==> src/rtl/melody_if.sv <==
// Control/status bundle between the push-button logic (master) and the melody sequencer (slave).
interface melody_if;
  logic       start;
  logic       stop;
  logic       loop;
  logic       sig_4hz;
  logic       sound;
  logic       busy;
  logic [3:0] note_idx;
  logic       done;

  modport master (
    output start, stop, loop,
    input  sig_4hz, sound, busy, note_idx, done
  );

  modport slave (
    input  start, stop, loop,
    output sig_4hz, sound, busy, note_idx, done
  );
endinterface

==> src/rtl/melody_sequencer.sv <==
// Plays a fixed 16-entry {pitch,dur} note table on a square-wave buzzer output.
// Define MELODY_GAP_EN to insert one silent tick after every note.
module melody_sequencer #(
  parameter int unsigned CLK_HZ  = 50_000_000,
  parameter int unsigned TICK_HZ = 4
) (
  input  logic     clk,
  input  logic     rst_n,
  melody_if.slave  bus
);

  localparam int unsigned TICK_DIV = CLK_HZ / TICK_HZ;
  localparam int          TICK_W   = (TICK_DIV > 1) ? $clog2(TICK_DIV) : 1;
  localparam logic [TICK_W-1:0] TICK_LAST = TICK_W'(TICK_DIV - 1);
  localparam logic [TICK_W-1:0] TICK_HALF = TICK_W'(TICK_DIV / 2);
  // Widest half-period belongs to the lowest note (C4).
  localparam int          HALF_W   = $clog2(CLK_HZ / (2 * 262) + 1);

  typedef enum logic [2:0] {
    S_IDLE,
    S_LOAD,
    S_PLAY,
`ifdef MELODY_GAP_EN
    S_GAP,
`endif
    S_NEXT,
    S_END
  } state_t;

  // NOTE: the note table is a constant function, so it synthesises to logic and needs no reset.
  function automatic logic [7:0] rom_entry(input logic [3:0] idx);
    case (idx)
      4'd0:    return 8'hA2;
      4'd1:    return 8'h01;
      4'd2:    return 8'h11;
      default: return 8'hF0;
    endcase
  endfunction

  function automatic logic [HALF_W-1:0] half_of(input logic [3:0] p);
    case (p)
      4'd1:    return HALF_W'(CLK_HZ / (2 * 262));
      4'd2:    return HALF_W'(CLK_HZ / (2 * 277));
      4'd3:    return HALF_W'(CLK_HZ / (2 * 294));
      4'd4:    return HALF_W'(CLK_HZ / (2 * 311));
      4'd5:    return HALF_W'(CLK_HZ / (2 * 330));
      4'd6:    return HALF_W'(CLK_HZ / (2 * 349));
      4'd7:    return HALF_W'(CLK_HZ / (2 * 370));
      4'd8:    return HALF_W'(CLK_HZ / (2 * 392));
      4'd9:    return HALF_W'(CLK_HZ / (2 * 415));
      4'd10:   return HALF_W'(CLK_HZ / (2 * 440));
      4'd11:   return HALF_W'(CLK_HZ / (2 * 466));
      4'd12:   return HALF_W'(CLK_HZ / (2 * 494));
      default: return HALF_W'(1);
    endcase
  endfunction

  state_t            state;
  logic [3:0]        idx;
  logic [3:0]        pitch;
  logic [4:0]        ticks_left;
  logic [TICK_W-1:0] phase;
  logic [TICK_W-1:0] presc;
  logic [TICK_W-1:0] presc_next;
  logic [HALF_W-1:0] tone_cnt;
  logic [HALF_W-1:0] half_last;
  logic              sound;
  logic              busy;
  logic              sig_4hz;
  logic [7:0]        rom_q;
  logic              is_tone;
  logic              launch;

  assign rom_q   = rom_entry(idx);
  assign is_tone = (pitch != 4'd0) && (pitch <= 4'd12);
  assign launch  = (state == S_IDLE) && bus.start && !bus.stop;

  // Free-running 4 Hz prescaler, re-aligned when playback is launched.
  always_comb begin
    presc_next = (presc == TICK_LAST) ? '0 : presc + 1'b1;
    if (launch) presc_next = '0;
  end

  // NOTE: all state below uses non-blocking assignments so every register samples pre-edge values.
  always_ff @(posedge clk or negedge rst_n) begin
    if (!rst_n) begin
      presc   <= '0;
      sig_4hz <= 1'b0;
    end else begin
      presc   <= presc_next;
      sig_4hz <= (presc_next < TICK_HALF);
    end
  end

  always_ff @(posedge clk or negedge rst_n) begin
    if (!rst_n) begin
      state      <= S_IDLE;
      idx        <= '0;
      pitch      <= '0;
      ticks_left <= '0;
      phase      <= '0;
      tone_cnt   <= '0;
      half_last  <= '0;
      sound      <= 1'b0;
      busy       <= 1'b0;
    end else if (bus.stop) begin
      state <= S_IDLE;
      idx   <= '0;
      sound <= 1'b0;
      busy  <= 1'b0;
    end else begin
      case (state)
        S_IDLE: begin
          idx   <= '0;
          sound <= 1'b0;
          if (bus.start) begin
            state <= S_LOAD;
            busy  <= 1'b1;
          end
        end

        S_LOAD: begin
          if (rom_q[7:4] == 4'd15) begin
            state <= S_END;
          end else begin
            pitch      <= rom_q[7:4];
            ticks_left <= (rom_q[3:0] == 4'd0) ? 5'd16 : {1'b0, rom_q[3:0]};
            phase      <= '0;
            tone_cnt   <= '0;
            half_last  <= half_of(rom_q[7:4]) - 1'b1;
            sound      <= 1'b0;
            state      <= S_PLAY;
          end
        end

        S_PLAY: begin
          if (is_tone) begin
            if (tone_cnt == half_last) begin
              tone_cnt <= '0;
              sound    <= ~sound;
            end else begin
              tone_cnt <= tone_cnt + 1'b1;
            end
          end
          // Duration is counted in whole ticks from the note's own start, so every note is exact.
          if (phase == TICK_LAST) begin
            phase      <= '0;
            ticks_left <= ticks_left - 1'b1;
            if (ticks_left == 5'd1) begin
              sound <= 1'b0;
`ifdef MELODY_GAP_EN
              state <= S_GAP;
`else
              state <= S_NEXT;
`endif
            end
          end else begin
            phase <= phase + 1'b1;
          end
        end

`ifdef MELODY_GAP_EN
        S_GAP: begin
          if (phase == TICK_LAST) begin
            phase <= '0;
            state <= S_NEXT;
          end else begin
            phase <= phase + 1'b1;
          end
        end
`endif

        S_NEXT: begin
          if (idx == 4'd15) begin
            state <= S_END;
          end else begin
            idx   <= idx + 1'b1;
            state <= S_LOAD;
          end
        end

        S_END: begin
          if (bus.loop) begin
            idx   <= '0;
            state <= S_LOAD;
          end else begin
            state <= S_IDLE;
            busy  <= 1'b0;
          end
        end

        default: begin
          state <= S_IDLE;
          busy  <= 1'b0;
        end
      endcase
    end
  end

  assign bus.sound    = sound;
  assign bus.busy     = busy;
  assign bus.note_idx = idx;
  assign bus.sig_4hz  = sig_4hz;
  // Done must coincide with the END cycle itself, so it is decoded from state and the live loop/stop inputs.
  assign bus.done     = (state == S_END) && !bus.loop && !bus.stop;

endmodule

==> src/flat_wrapper.sv <==
// flat-port wrapper written by rule: the top's interface ports become plain ports
module melody_sequencer_flat 
#(
  parameter int unsigned CLK_HZ  = 50_000_000,
  parameter int unsigned TICK_HZ = 4
)
  (clk, rst_n, bus_start, bus_stop, bus_loop, bus_sig_4hz, bus_sound, bus_busy, bus_note_idx, bus_done);
  melody_if bus_i ();
  input  logic clk;
  input  logic rst_n;
  input wire logic [$bits(bus_i.start)-1:0] bus_start;
  input wire logic [$bits(bus_i.stop)-1:0] bus_stop;
  input wire logic [$bits(bus_i.loop)-1:0] bus_loop;
  output wire logic [$bits(bus_i.sig_4hz)-1:0] bus_sig_4hz;
  output wire logic [$bits(bus_i.sound)-1:0] bus_sound;
  output wire logic [$bits(bus_i.busy)-1:0] bus_busy;
  output wire logic [$bits(bus_i.note_idx)-1:0] bus_note_idx;
  output wire logic [$bits(bus_i.done)-1:0] bus_done;
  assign bus_i.start = bus_start;
  assign bus_i.stop = bus_stop;
  assign bus_i.loop = bus_loop;
  assign bus_sig_4hz = bus_i.sig_4hz;
  assign bus_sound = bus_i.sound;
  assign bus_busy = bus_i.busy;
  assign bus_note_idx = bus_i.note_idx;
  assign bus_done = bus_i.done;
  melody_sequencer #(.CLK_HZ(CLK_HZ), .TICK_HZ(TICK_HZ)) u_core (.clk(clk), .rst_n(rst_n), .bus(bus_i));
endmodule
==> config.mk <==
export PLATFORM = ihp-sg13g2
export DESIGN_NAME = melody_sequencer_flat
export DESIGN_NICKNAME = d
export VERILOG_FILES = /design/src/rtl/melody_if.sv /design/src/rtl/melody_sequencer.sv /design/src/flat_wrapper.sv
export SDC_FILE = /design/constraint.sdc
export NUM_CORES = 1
export LEC_CHECK = 0
export BUFFER_PORTS_ARGS = -buffer_cell sg13g2_buf_2
export CAP_MARGIN = 20
export CORE_ASPECT_RATIO = 1.4
export CORE_MARGIN = 20
export CORE_UTILIZATION = 35
export DETAILED_ROUTE_END_ITERATION = 8
export PLACE_DENSITY = 0.61
export SLEW_MARGIN = 20
export SYNTH_ARGS = -nofsm -noshare
export SYNTH_HDL_FRONTEND = slang
export SYNTH_SLANG_ARGS = --single-unit
==> constraint.sdc <==
create_clock -name clk -period 1.36 [get_ports clk]
set_input_delay 0.136 -clock clk [delete_from_list [all_inputs] [get_ports clk]]
set_output_delay 0.136 -clock clk [all_outputs]
set_load 0.01 [all_outputs]
# After elaboration in Yosys (flattened, before gate mapping)
# Memory sizes are Yosys's and may differ from the RTL's.
# Cells that the tools add are included.
[word_totals]
register_bits = 101
mem_bits_ro = 272
in_bits = 5
output_inout_bits = 8
word_cells = 109
memories = 1
[memory_table]
columns = ["name", "words", "width", "read_ports", "rd_clocked_by_memory_dff", "write_ports", "line", "text"]
rows = [
  ["(no name shown)", 16, 17, 1, 0, 0, "melody_sequencer.sv:41", "case (p)"],
]
[classes]
add_sub_neg = 6
n_lt_le_gt_ge = 2
eq_ne = 23
muxes = 40
bitwise_logic = 3
n_reduce_logical = 23
[ops]
columns = ["operator", "n"]
rows = [
  ["$mux W17", 6],
  ["$mux W24", 4],
  ["$add A24 B1 Y24 const B", 2],
  ["$eq A24 B24 Y1 const B", 2],
  ["$pmux W24 S2", 1],
  ["$pmux W17 S2", 1],
  ["$lt A24 B23 Y1 const B", 1],
  ["$pmux W8 S3", 1],
  ["$mux W3", 6],
  ["$add A17 B1 Y17 const B", 1],
  ["$eq A17 B17 Y1", 1],
  ["$sub A17 B1 Y17 const B", 1],
  ["$mux W5", 3],
  ["$ne A3 B3 Y1 const B", 5],
  ["$pmux W3 S5", 1],
  ["$reduce_and A3 Y1", 5],
  ["$mux W4", 3],
  ["$pmux W4 S3", 1],
  ["$reduce_bool A4 Y1", 3],
  ["$mux W1", 10],
  ["$pmux W5 S2", 1],
  ["$eq A4 B4 Y1 const B", 2],
  ["$logic_not A4 Y1", 2],
  ["$reduce_and A4 Y1", 2],
  ["other kinds (20)", 32],
]

# Longest topological paths before layout
# Gate-level depths: netlist of run 1.
[depth]
word_depth = 7
ltp_mapped = 10
mapped_depth_nobuf = 7

# Worst setup path after synthesis of run 1
# OpenSTA, ideal clock, no wires.
[synth_timing]
path_kind = "reg-to-reg"
startpoint = "register u_core.presc[0]"
endpoint = "register u_core.presc[20]"
setup_time_ns = 0.120
arrival_ns = 1.222
required_ns = 1.240
slack_ns = 0.018
path_stages_with_launch = 9
path_buffers = 2
synth_period_minus_slack_ns = 1.342
cell_sequence = "dfrbpq_1 > buf_8 > and4_2 > nand3_1 > buf_4 > nor4_2 > nand4_1 > xor2_1 > nor2_2"
[synth_via]
elab_chain_cells = 3
word_cells_on_any_way = 4
classes_between = "1 x add/sub; 1 x eq/ne; 2 x mux"
[synth_lines]
columns = ["item", "line", "text"]
rows = [
  ["start: declaration", "melody_sequencer.sv:63", "logic [TICK_W-1:0] presc;"],
  ["start signal: assignment", "melody_sequencer.sv:90", "presc <= presc_next;"],
  ["$add A24 B1 Y24 / $eq A24 B24 Y1 (equally long branches)", "melody_sequencer.sv:80", "presc_next = (presc == TICK_LAST) ? '0 : presc + 1'b1;"],
  ["$mux W24 (*)", "melody_sequencer.sv:80", ""],
  ["$mux W24 (*)", "melody_sequencer.sv:81", "if (launch) presc_next = '0;"],
  ["net u_core.presc_next[20]", "melody_sequencer.sv:64", "logic [TICK_W-1:0] presc_next;"],
]
# The timed path passes the listed nets; every way through them passes the cells marked *.
# A chain may end at the register's enable or synchronous reset.

# Final worst setup path of run 1
[layout_timing]
startpoint = "register u_core.state[2]"
endpoint = "register u_core.phase[7]"
[layout_via]
elab_chain_cells = 3
word_cells_on_any_way = 6
classes_between = "3 x eq/ne; 1 x mux; 2 x reduce/logical"
[layout_lines]
columns = ["item", "line", "text"]
rows = [
  ["start: declaration", "melody_sequencer.sv:58", "state_t state;"],
  ["start signal: assignment", "melody_sequencer.sv:97", "state <= S_IDLE;"],
  ["start signal: assignment", "melody_sequencer.sv:107", "state <= S_IDLE;"],
  ["start signal: assignment", "melody_sequencer.sv:117", "state <= S_LOAD;"],
  ["$eq A3 B1 Y1 / $eq A3 B2 Y1 (equally long branches)", "melody_sequencer.sv:112", "case (state)"],
  ["$ne A2 B2 Y1 (no line) / $reduce_bool A2 Y1 (equally long branches)", "-", ""],
  ["$reduce_and A3 Y1 (no line)", "-", ""],
  ["end signal: assignment", "melody_sequencer.sv:158", "phase <= phase + 1'b1;"],
  ["end: declaration", "melody_sequencer.sv:62", "logic [TICK_W-1:0] phase;"],
]
# Several ways; a longest one is shown, not always the timed one.

==> impl_metrics.csv, run 1 <==
group,metric,value,unit
power,total_power,7.131,mW
synthesis,synthCells,564,
die,rows,49,
placement,io_buffers,12,
detailed_routing,vias_per_cell,6.474,
sta,worst_pin_slew,313.8,ps
synthesis,synth_fp_nets,569,
cts,htree_levels,4,
final_layout,layout.cells.non_filler,680,
critical_path,critPathKind,"reg2reg",
die,die_x,175.3,um
cts,insertion_delay,300,ps
final_layout,ff_latch_area,0.004224,mm^2
critical_path,cp_max_fo,8,
min_path,hold_path.class,"in2reg",
cts,clock-sinks,86,
sta,hold_viol_final,0,
status,violations,"fanout limit",
critical_path,arrival,1450,ps
detailed_routing,wl_per_cell,24.25,um
grt,grt_pass1_wl,26370,um
grt,use_metal4,0.1026,%
placement,place_congestion,0.4783,
status,outcome,"finished, violations left",
detailed_routing,drc,0,
synthesis,yosysSeqAreaShare,46.94,%
sta,setup_violations,0,
sta,finalCriticalPeriod,1279,ps
grt,busiest_layer,"Metal2",
detailed_routing,metal3_length,6297,um
die,fp.dieArea,0.04024,mm^2
sta,slew_headroom,87.49,%
critical_path,r2r_start,"u_core.state[2]$_DFFE_PN0P_",
synthesis,yosys.cell_types.count,36,
synthesis,synth-warning-count,1,
placement,numPlacedInstances,629,
die,n_tap_cell,0,
detailed_routing,drt_pass1_iterations,4,
grt,gr-total-overflow,0,
synthesis,postSynthAreaPerCell,15.91,um^2
detailed_routing,drtAntennaViolNets,0,
detailed_routing,metal4_length,661,um
die,start_util,35.93,%
flow_run,drv_cap,0,
final_layout,nets,677,
synthesis,netlist_area,0.008976,mm^2
sta,maxClockFrequency,0.7821,GHz
min_path,hp-start,"bus_loop",
grt,grt_max_degree,17,
grt,grt_pass1_vias,4255,
synthesis,ys_ff_latch,86,
sta,post-route-period-util,94.02,%
power,power_density,680.5,mW/mm^2
min_path,holdPathEnd,"u_core.state[0]$_DFFE_PN0P_",
sta,drv_slew,0,
placement,dp_hpwl,12360,um
detailed_routing,drt-total-wl,16490,um
critical_path,required,1540,ps
detailed_routing,vias,4402,
die,die_h,229.5,um
cts,hold_buffers,0,
cts,numCtsBuffers,17,
critical_path,rr_endpoint,"u_core.phase[7]$_DFFE_PN0P_",
die,core_area,0.02498,mm^2
cts,cts_tree,"done",
cts,clk_pin_slew_worst_paths,30,ps
critical_path,endpoint_kind,"flop",
final_layout,nFillCells,1520,
min_path,min_path_cells,3,
grt,groute.usage.overall,5.637,%
critical_path,critPathLaunchType,"flop",
detailed_routing,first_iter_violations,290,
sta,drv_fanout,1,
cts,root_buffer,"buf_8",
final_layout,diodes,0,
final_layout,multi_input_area,0.004237,mm^2
cts,clockBufferDepth,2,
sta,fin_setup_tns,0,ps
grt,gr-usage-metal2,15.84,%
final_layout,drive_above_1_share,14.71,%
die,io_pins,13,
critical_path,reg2reg_setup_slack,80,ps
power,p_leak,963.5,nW
detailed_routing,wl_metal2,9529,um
grt,gr-usage-metal3,7.670,%
sta,fin_skew,6.937,ps
power,irDropWorstVdd,8.976,mV
critical_path,ff2ff_path_depth,8,
grt,antenna_found_initial,0,
final_layout,area_delta_synth_final,16.76,%
[per-stage QoR]
stage	hold slack [ps]	instance area, um^2	util, %	worst slack [ps]
finish	70.65	10480	41.95	81.40
CTS	57.52	10230	40.94	1.191
global placement	281.8	9357	37.45	17.38
floorplan	233.0	8976	-	18.04
global route	96.43	10480	41.95	-17.53
detailed placement	288.1	9357	37.45	-117.2
[cell type report]
| cell class | instances | share of cell area (%) |
|---|---|---|
| Multi-Input combinational cell | 413 | 40.43 |
| Inverter | 25 | 1.298 |
| Clock inverter | 10 | 0.5194 |
| Timing Repair Buffer | 129 | 10.30 |
| Clock buffer | 17 | 7.150 |
| Sequential cell | 86 | 40.30 |
[layout by cell type, fill, tap and decap left out, types with 4 or more instances in the layout]
cell type  count
dfrbpq_1      80
a21oi_1       24
inv_1         35
or2_1          8
nor2b_1        8
nand3b_1       7
buf_4          9
nand3_1       38
buf_1         85
dfrbpq_2       6
o21ai_1       41
nor2_2         5
nor4_1         9
a21o_1         6
and3_1         7
nand2_2        5
mux2_1         4
nor4_2         9
nor2_1        60
xnor2_1       18
nand2b_1       8
xor2_1        20
a221oi_1       5
nand2_1       41
a22oi_1       14
nor3_1        15
nand4_1       27
buf_16        16
and2_1        12
buf_2         34
[synthesized netlist by cell type, drive strengths merged]
| library cell | n | area share [%] |
|---|---|---|
| a21oi | 26 | 2.6 |
| or3 | 3 | 0.42 |
| nor2b | 8 | 0.81 |
| nor3 | 18 | 2.0 |
| inv | 25 | 1.5 |
| nand2 | 46 | 3.9 |
| and3 | 8 | 1.1 |
| nand3b | 7 | 0.99 |
| a21o | 6 | 0.85 |
| nand3 | 38 | 3.8 |
| mux2 | 4 | 0.81 |
| dfrbpq | 86 | 47 |
| xnor2 | 18 | 2.9 |
| nand2b | 10 | 1.1 |
| nand4 | 27 | 3.3 |
| or4 | 2 | 0.32 |
| a221oi | 5 | 0.81 |
| a22oi | 14 | 1.7 |
| nor4 | 18 | 2.8 |
| nor2 | 65 | 5.5 |
| or2 | 10 | 1.1 |
| xor2 | 20 | 3.2 |
| and2 | 14 | 1.4 |
| buf | 40 | 5.1 |
| and4 | 5 | 0.85 |
| o21ai | 41 | 4.1 |
[routing by layer]
layer | share of wire, % | vias up
Metal1 | - | 2258
Metal2 | 58 | 2007
Metal3 | 38 | 137
Metal4 | 4.0 | 0
Metal5 | 0 | -
[worst max path at each step]
stage / startpoint / endpoint / slack (ps)
floorplan: u_core.presc[0]$_DFF_PN0_ / u_core.presc[20]$_DFF_PN0_ / 20
CTS: u_core.phase[6]$_DFFE_PN0P_ / u_core.phase[14]$_DFFE_PN0P_ / 1
global route: u_core.tone_cnt[1]$_DFFE_PN0P_ / u_core.tone_cnt[11]$_DFFE_PN0P_ / -20
detailed placement: u_core.state[1]$_DFFE_PN0P_ / u_core.tone_cnt[12]$_DFFE_PN0P_ / -120
finish: u_core.state[2]$_DFFE_PN0P_ / u_core.phase[7]$_DFFE_PN0P_ / 80
global placement: u_core.state[1]$_DFFE_PN0P_ / u_core.tone_cnt[9]$_DFFE_PN0P_ / 20
[registers in the layout, summed over array words and instances (netlist names)]
signal	flops
u_core.tone_cnt	17
u_core.bus.note_idx	4
u_core.bus.sound	1
u_core.half_last	3
u_core.pitch	3
u_core.state	3
u_core.bus.busy	1
u_core.ticks_left	5
u_core.presc	24
u_core.phase	24
u_core.bus.sig_4hz	1
[cells by family (layout without fill, tap and decap cells)]
family / Yosys count / in the layout / synth area share [%]
AOI/OAI and AO/OA: 92 / 92 / 10.12
buffers and inverters: 65 / 181 / 6.631
and+or+nand+nor: 279 / 279 / 29.35
DFF: 86 / 86 / 46.94
xor gates and xnor gates: 38 / 38 / 6.146
muxes: 4 / 4 / 0.8086
[worst max-delay path, cell delays in order, from the launching register on]
cell	delay, ps
dfrbpq_1	200
nand2b_2	120
nor3_2	110
buf_2	110
buf_1	120
buf_2	150
nand4_1	160
xor2_1	130
nor2_1	60
[report_power, final]
part           total, mW  switching, mW  internal [mW]
clock               2.60          0.816           1.78
combinational      0.708          0.426          0.282
sequential          3.82          0.116           3.71
[repair_timing]
action / in CTS / in global routing
endpoints found under the setup margin: 23 / 39
gates resized for setup: 4 / 24
cloned: 0 / 0
pin swaps: 4 / 14
setup buffers: 5 / 19
No activity file was read; power rests on OpenSTA's default activity.
==> run 2, diff against run 1 <==
PLACE_DENSITY = not set   (was 0.61)
PLACE_DENSITY_LB_ADDON = 0.12   (was not set)
==> run 2 against run 1 <==
  * Non-clock buffer count decreased by 3
  * Clock skew is 1.6 ps higher
  * Highest routed layer unchanged
  * Final cell count shrank 0.44%
  * The run still ends with fanout limit unresolved
  * Worst hold slack got worse by 6.0 ps
==> impl_metrics.csv, run 2 (synthesized netlist as in run 1, its figures left out) <==
group,metric,value,unit
die,core_area,0.02498,mm^2
final_layout,layout.cells.non_filler,677,
sta,post-route-period-util,95.36,%
critical_path,reg2reg_setup_slack,60,ps
detailed_routing,drtAntennaViolNets,0,
sta,worst_pin_slew,270.2,ps
critical_path,crit_buf_inv,2,
power,p_comb_share,9.9,%
placement,place_congestion,0.4764,
final_layout,layout_common_cells,"dfrbpq_1 (81), buf_1 (79), nor2_1 (60)",
power,irDropWorstVdd,11.06,mV
detailed_routing,drc,0,
status,violations,"fanout limit",
final_layout,ff_latch_area,0.004222,mm^2
final_layout,layout_commonest_cell,"dfrbpq_1",
final_layout,fin_util,42.09,%
final_layout,drive_above_1_share,15.07,%
cts,cts_tree,"done",
die,io_pins,13,
final_layout,area_delta_synth_final,17.16,%
sta,hold_viol_final,0,
sta,whs,64.67,ps
min_path,hp-start,"bus_loop",
critical_path,worst_path_dominant_cell_family,"simple AND/OR/NAND/NOR gates",
die,die_h,229.5,um
final_layout,final_cell_area,0.01052,mm^2
min_path,holdPathEnd,"u_core.state[0]$_DFFE_PN0P_",
sta,drv_slew,0,
die,die_x,175.3,um
grt,gr-total-overflow,0,
cts,root_buffer,"buf_8",
cts,clk_pin_slew_worst_paths,30,ps
placement,placed_area,0.009460,mm^2
final_layout,nets,674,
final_layout,multi_input_area,0.004238,mm^2
flow_run,drv_cap,0,
power,swShare,18.98,%
critical_path,critPathKind,"reg2reg",
power,p_switching,1.352,mW
cts,insertion_delay,300,ps
sta,finalCriticalPeriod,1297,ps
sta,maxClockFrequency,0.7711,GHz
power,p_leak,954.2,nW
critical_path,critPathMaxStageDelay,230,ps
placement,dp_hpwl,12460,um
min_path,hold_path.class,"in2reg",
power,clockPowerShare,36.6,%
die,start_util,35.93,%
die,n_tap_cell,0,
critical_path,arrival,1470,ps
critical_path,ff2ff_path_depth,8,
final_layout,reg_top3,"u_core.phase (24), u_core.presc (24), u_core.tone_cnt (17)",
detailed_routing,vias,4258,
sta,rsz0062_at_grt,"true",
power,internal_power,5.771,mW
critical_path,critPathSlowestCell,"nor4_2",
detailed_routing,wl_per_cell,24.65,um
placement,numPlacedInstances,637,
critical_path,critPathLaunchType,"flop",
die,fp.dieArea,0.04024,mm^2
grt,grt_max_degree,17,
sta,fin_setup_tns,0,ps
grt,grt_pass1_wl,26680,um
sta,fin_skew,8.540,ps
cts,htree_levels,4,
critical_path,endpoint_kind,"flop",
status,outcome,"finished, violations left",
cts,numCtsBuffers,17,
cts,clockBufferDepth,2,
grt,groute.usage.overall,5.831,%
placement,post-place-ws,-0.4424,ps
placement,io_buffers,12,
critical_path,required,1530,ps
power,power_density,677.4,mW/mm^2
power,seqPwrFrac,53.5,%
critical_path,r2r_start,"u_core.phase[6]$_DFFE_PN0P_",
detailed_routing,first_iter_violations,230,
detailed_routing,drt-total-wl,16690,um
die,rows,49,
cts,hold_buffers,0,
min_path,min_path_cells,3,
cts,clock-sinks,86,
final_layout,nFillCells,1560,
critical_path,cp_max_fo,6,
sta,setup_violations,0,
grt,grt_pass1_vias,4266,
power,total_power,7.124,mW
critical_path,worstPathCellList,"buf_8 -> nand4_1 -> nor4_2 -> buf_2 -> nand2_2 -> or3_1 -> xor2_1 -> nor2_1",
grt,antenna_found_initial,0,
sta,drv_fanout,1,
detailed_routing,vias_per_cell,6.290,
sta,fin_ws,63.07,ps
detailed_routing,drt_pass1_iterations,4,
critical_path,rr_endpoint,"u_core.phase[14]$_DFFE_PN0P_",
final_layout,diodes,0,
sta,slew_headroom,89.22,%
run 2: cell types whose count changed in the layout (fill, tap and decap cells not counted), sizes merged:
cell,change
buf,-3
run 2: worst max-delay path by stage:
| stage | to | slack, ps | startpoint | cells past startpoint |
|---|---|---|---|---|
| global placement | u_core.tone_cnt[12]$_DFFE_PN0P_ | 40 | bus_stop | 8 |
| detailed placement | u_core.tone_cnt[14]$_DFFE_PN0P_ | -0.4 | u_core.tone_cnt[10]$_DFFE_PN0P_ | 8 |
| CTS | u_core.tone_cnt[16]$_DFFE_PN0P_ | 2 | u_core.tone_cnt[10]$_DFFE_PN0P_ | 7 |
| floorplan | u_core.presc[20]$_DFF_PN0_ | 20 | u_core.presc[0]$_DFF_PN0_ | 8 |
| finish | u_core.phase[14]$_DFFE_PN0P_ | 60 | u_core.phase[6]$_DFFE_PN0P_ | 8 |
| global route | u_core.phase[14]$_DFFE_PN0P_ | -20 | u_core.phase[6]$_DFFE_PN0P_ | 8 |
run 2: area by class of cell:
| class | count | area share, % |
|---|---|---|
| Clock buffer | 17 | 7.126 |
| Timing Repair Buffer | 126 | 10.61 |
| Multi-Input combinational cell | 413 | 40.30 |
| Inverter | 25 | 1.294 |
| Clock inverter | 10 | 0.5176 |
| Sequential cell | 86 | 40.15 |
run 2: tightest hold or removal path, cell delays in order:
cell and delay (ps):
buf_2 70, a22oi_1 70, nor4_1 40
run 2: what timing repair did:
item,in CTS,in global routing
setup buffers,3,10
pin swaps,3,21
gates resized for setup,4,27
setup endpoints to repair,2,31
run 2: per-layer routing:
layer	wire length [um]	up-vias	share of wire, %	global-route usage [%]
Metal5	0	-	0	0
Metal4	414	0	2.5	0
Metal3	6765	78	41	8.400
Metal2	9510	1929	57	15.87
Metal1	-	2251	-	-
run 2: power groups by stage:
stage | clock network [mW] | registers, mW | logic, mW
6_report | 2.61 | 3.81 | 0.706
3_3_place_gp | 0 | 3.84 | 0.685
5_1_grt | 2.79 | 3.83 | 0.792
4_1_cts | 2.68 | 3.81 | 0.694
3_5_place_dp | 0 | 3.84 | 0.688
2_1_floorplan | 0 | 3.82 | 0.506
==> run 3, diff against run 2 <==
CORE_ASPECT_RATIO = 0.5   (was 1.4)
==> run 3 against run 2 <==
  * The run still ends with fanout limit unresolved
  * First-iteration DRC count down 37%
  * Setup slack improved by 30 ps
  * Core utilization shrank 0.078 points
  * Critical endpoint is now u_core.ticks_left[0]$_DFFE_PN0P_
  * Largest cell class is now registers
  * Largest power group unchanged
==> impl_metrics.csv, run 3 (synthesized netlist as in run 1, its figures left out) <==
group,metric,value,unit
status,outcome,"finished, violations left",
status,violations,"fanout limit",
final_layout,nets,669,
sta,slew_headroom,90.28,%
critical_path,endpoint_kind,"flop",
detailed_routing,drt_pass1_iterations,4,
final_layout,layout.cells.non_filler,672,
critical_path,cp_max_fo,8,
detailed_routing,drtAntennaViolNets,0,
final_layout,area_delta_synth_final,16.01,%
flow_run,drv_cap,0,
cts,clockBufferDepth,2,
detailed_routing,drc,0,
grt,groute.usage.overall,5.314,%
die,die_x,266.5,um
final_layout,drive_above_1_share,12.80,%
sta,worst_pin_slew,243.7,ps
detailed_routing,vias,4146,
sta,fin_ws,93.05,ps
die,n_tap_cell,0,
die,core_area,0.02478,mm^2
sta,fin_skew,7.517,ps
critical_path,arrival,1440,ps
placement,dp_hpwl,11750,um
detailed_routing,vias_per_cell,6.170,
grt,grt_pass1_wl,26010,um
critical_path,critPathKind,"reg2reg",
sta,whs,99.95,ps
final_layout,layout_common_cells,"dfrbpq_1 (84), buf_1 (81), nor2_1 (60)",
grt,antenna_found_initial,0,
die,die_h,153.2,um
placement,placed_area,0.009455,mm^2
critical_path,required,1540,ps
die,rows,29,
detailed_routing,drt-total-wl,15730,um
detailed_routing,top_layer,"Metal4",
grt,gr-total-overflow,0,
die,fp.dieArea,0.04083,mm^2
grt,grt_pass1_vias,4306,
placement,io_buffers,12,
cts,cts_tree,"done",
final_layout,reg_top3,"u_core.phase (24), u_core.presc (24), u_core.tone_cnt (17)",
final_layout,diodes,0,
placement,numPlacedInstances,634,
sta,finalCriticalPeriod,1267,ps
final_layout,layout_commonest_cell,"dfrbpq_1",
cts,clock-sinks,86,
cts,insertion_delay,300,ps
placement,place_congestion,0.4612,
sta,fin_setup_tns,0,ps
die,start_util,36.22,%
critical_path,critPathLaunchType,"flop",
sta,drv_slew,0,
power,irDropWorstVdd,20.92,mV
grt,grt_max_degree,17,
cts,numCtsBuffers,17,
detailed_routing,metal3_length,7462,um
die,io_pins,13,
detailed_routing,wl_metal2,7986,um
sta,hold_viol_final,0,
critical_path,ff2ff_path_depth,7,
sta,maxClockFrequency,0.7893,GHz
final_layout,final_cell_area,0.01041,mm^2
min_path,hold_path.class,"in2async",
sta,drv_fanout,1,
cts,clk_pin_slew_worst_paths,30,ps
detailed_routing,first_iter_violations,146,
sta,setup_violations,0,
power,power_density,689.5,mW/mm^2
detailed_routing,metal4_length,285,um
detailed_routing,wl_per_cell,23.41,um
cts,root_buffer,"buf_8",
cts,hold_buffers,0,
cts,htree_levels,4,
power,p_leak,946.9,nW
placement,post-place-ws,5.772,ps
final_layout,nFillCells,1552,
sta,post-route-period-util,93.16,%
run 3: cell types whose count changed in the layout (fill, tap and decap cells not counted), sizes merged:
cell  previous run  this run
buf            143       138
run 3: per-layer routing:
metal / vias up / track usage [%]
Metal1: 2238 / -
Metal2: 1849 / 12.31
Metal3: 59 / 9.275
Metal4: 0 / 0
Metal5: - / 0
run 3: worst paths after layout:
check | endpoint | from | slack, ps
setup / recovery | u_core.ticks_left[0]$_DFFE_PN0P_ | u_core.state[2]$_DFFE_PN0P_ | 90
hold / removal | u_core.phase[15]$_DFFE_PN0P_ | rst_n | 100
setup reg to reg | u_core.ticks_left[0]$_DFFE_PN0P_ | u_core.state[2]$_DFFE_PN0P_ | 90
hold reg to reg | u_core.pitch[2]$_DFFE_PN0P_ | u_core.pitch[2]$_DFFE_PN0P_ | 290
max in group asynchronous | u_core.tone_cnt[10]$_DFFE_PN0P_ | rst_n | 850
min in group clk | u_core.state[0]$_DFFE_PN0P_ | bus_loop | 100
run 3: worst max-delay path, cell delays in order (launching register included):
cell      delay (ps)
dfrbpq_1         240
nand2b_2         150
nor3_2            90
buf_4            140
nand4_1          160
nand2b_1          90
buf_2            110
mux2_1           160
run 3: final cells by class:
class,count,area (um^2),area share (%)
sequential,86,4217,40.50
multi-input combinational,413,4189,40.23
timing repair buffer,121,1067,10.25
clock buffer,17,749.3,7.196
inverter,25,136.1,1.307
clock inverter,10,54.43,0.5227
run 3: power breakdown:
| group | internal [mW] | switching, mW |
|---|---|---|
| Combinational | 0.308 | 0.426 |
| Clock | 1.78 | 0.846 |
| Sequential | 3.71 | 0.111 |
| Total | 5.80 | 1.38 |
run 3: through the flow:
stage | util (%) | power [mW]
after floorplan | - | 4.323
after global placement | 38.15 | 4.541
after detailed placement | 38.15 | 4.540
after CTS | 41.39 | 7.204
after global routing | 42.02 | 7.454
final | 42.02 | 7.179
run 3: what timing repair did:
item	4_1_cts	5_1_grt
resized for setup	0	15
setup buffers	0	11
setup endpoints to repair	0	31
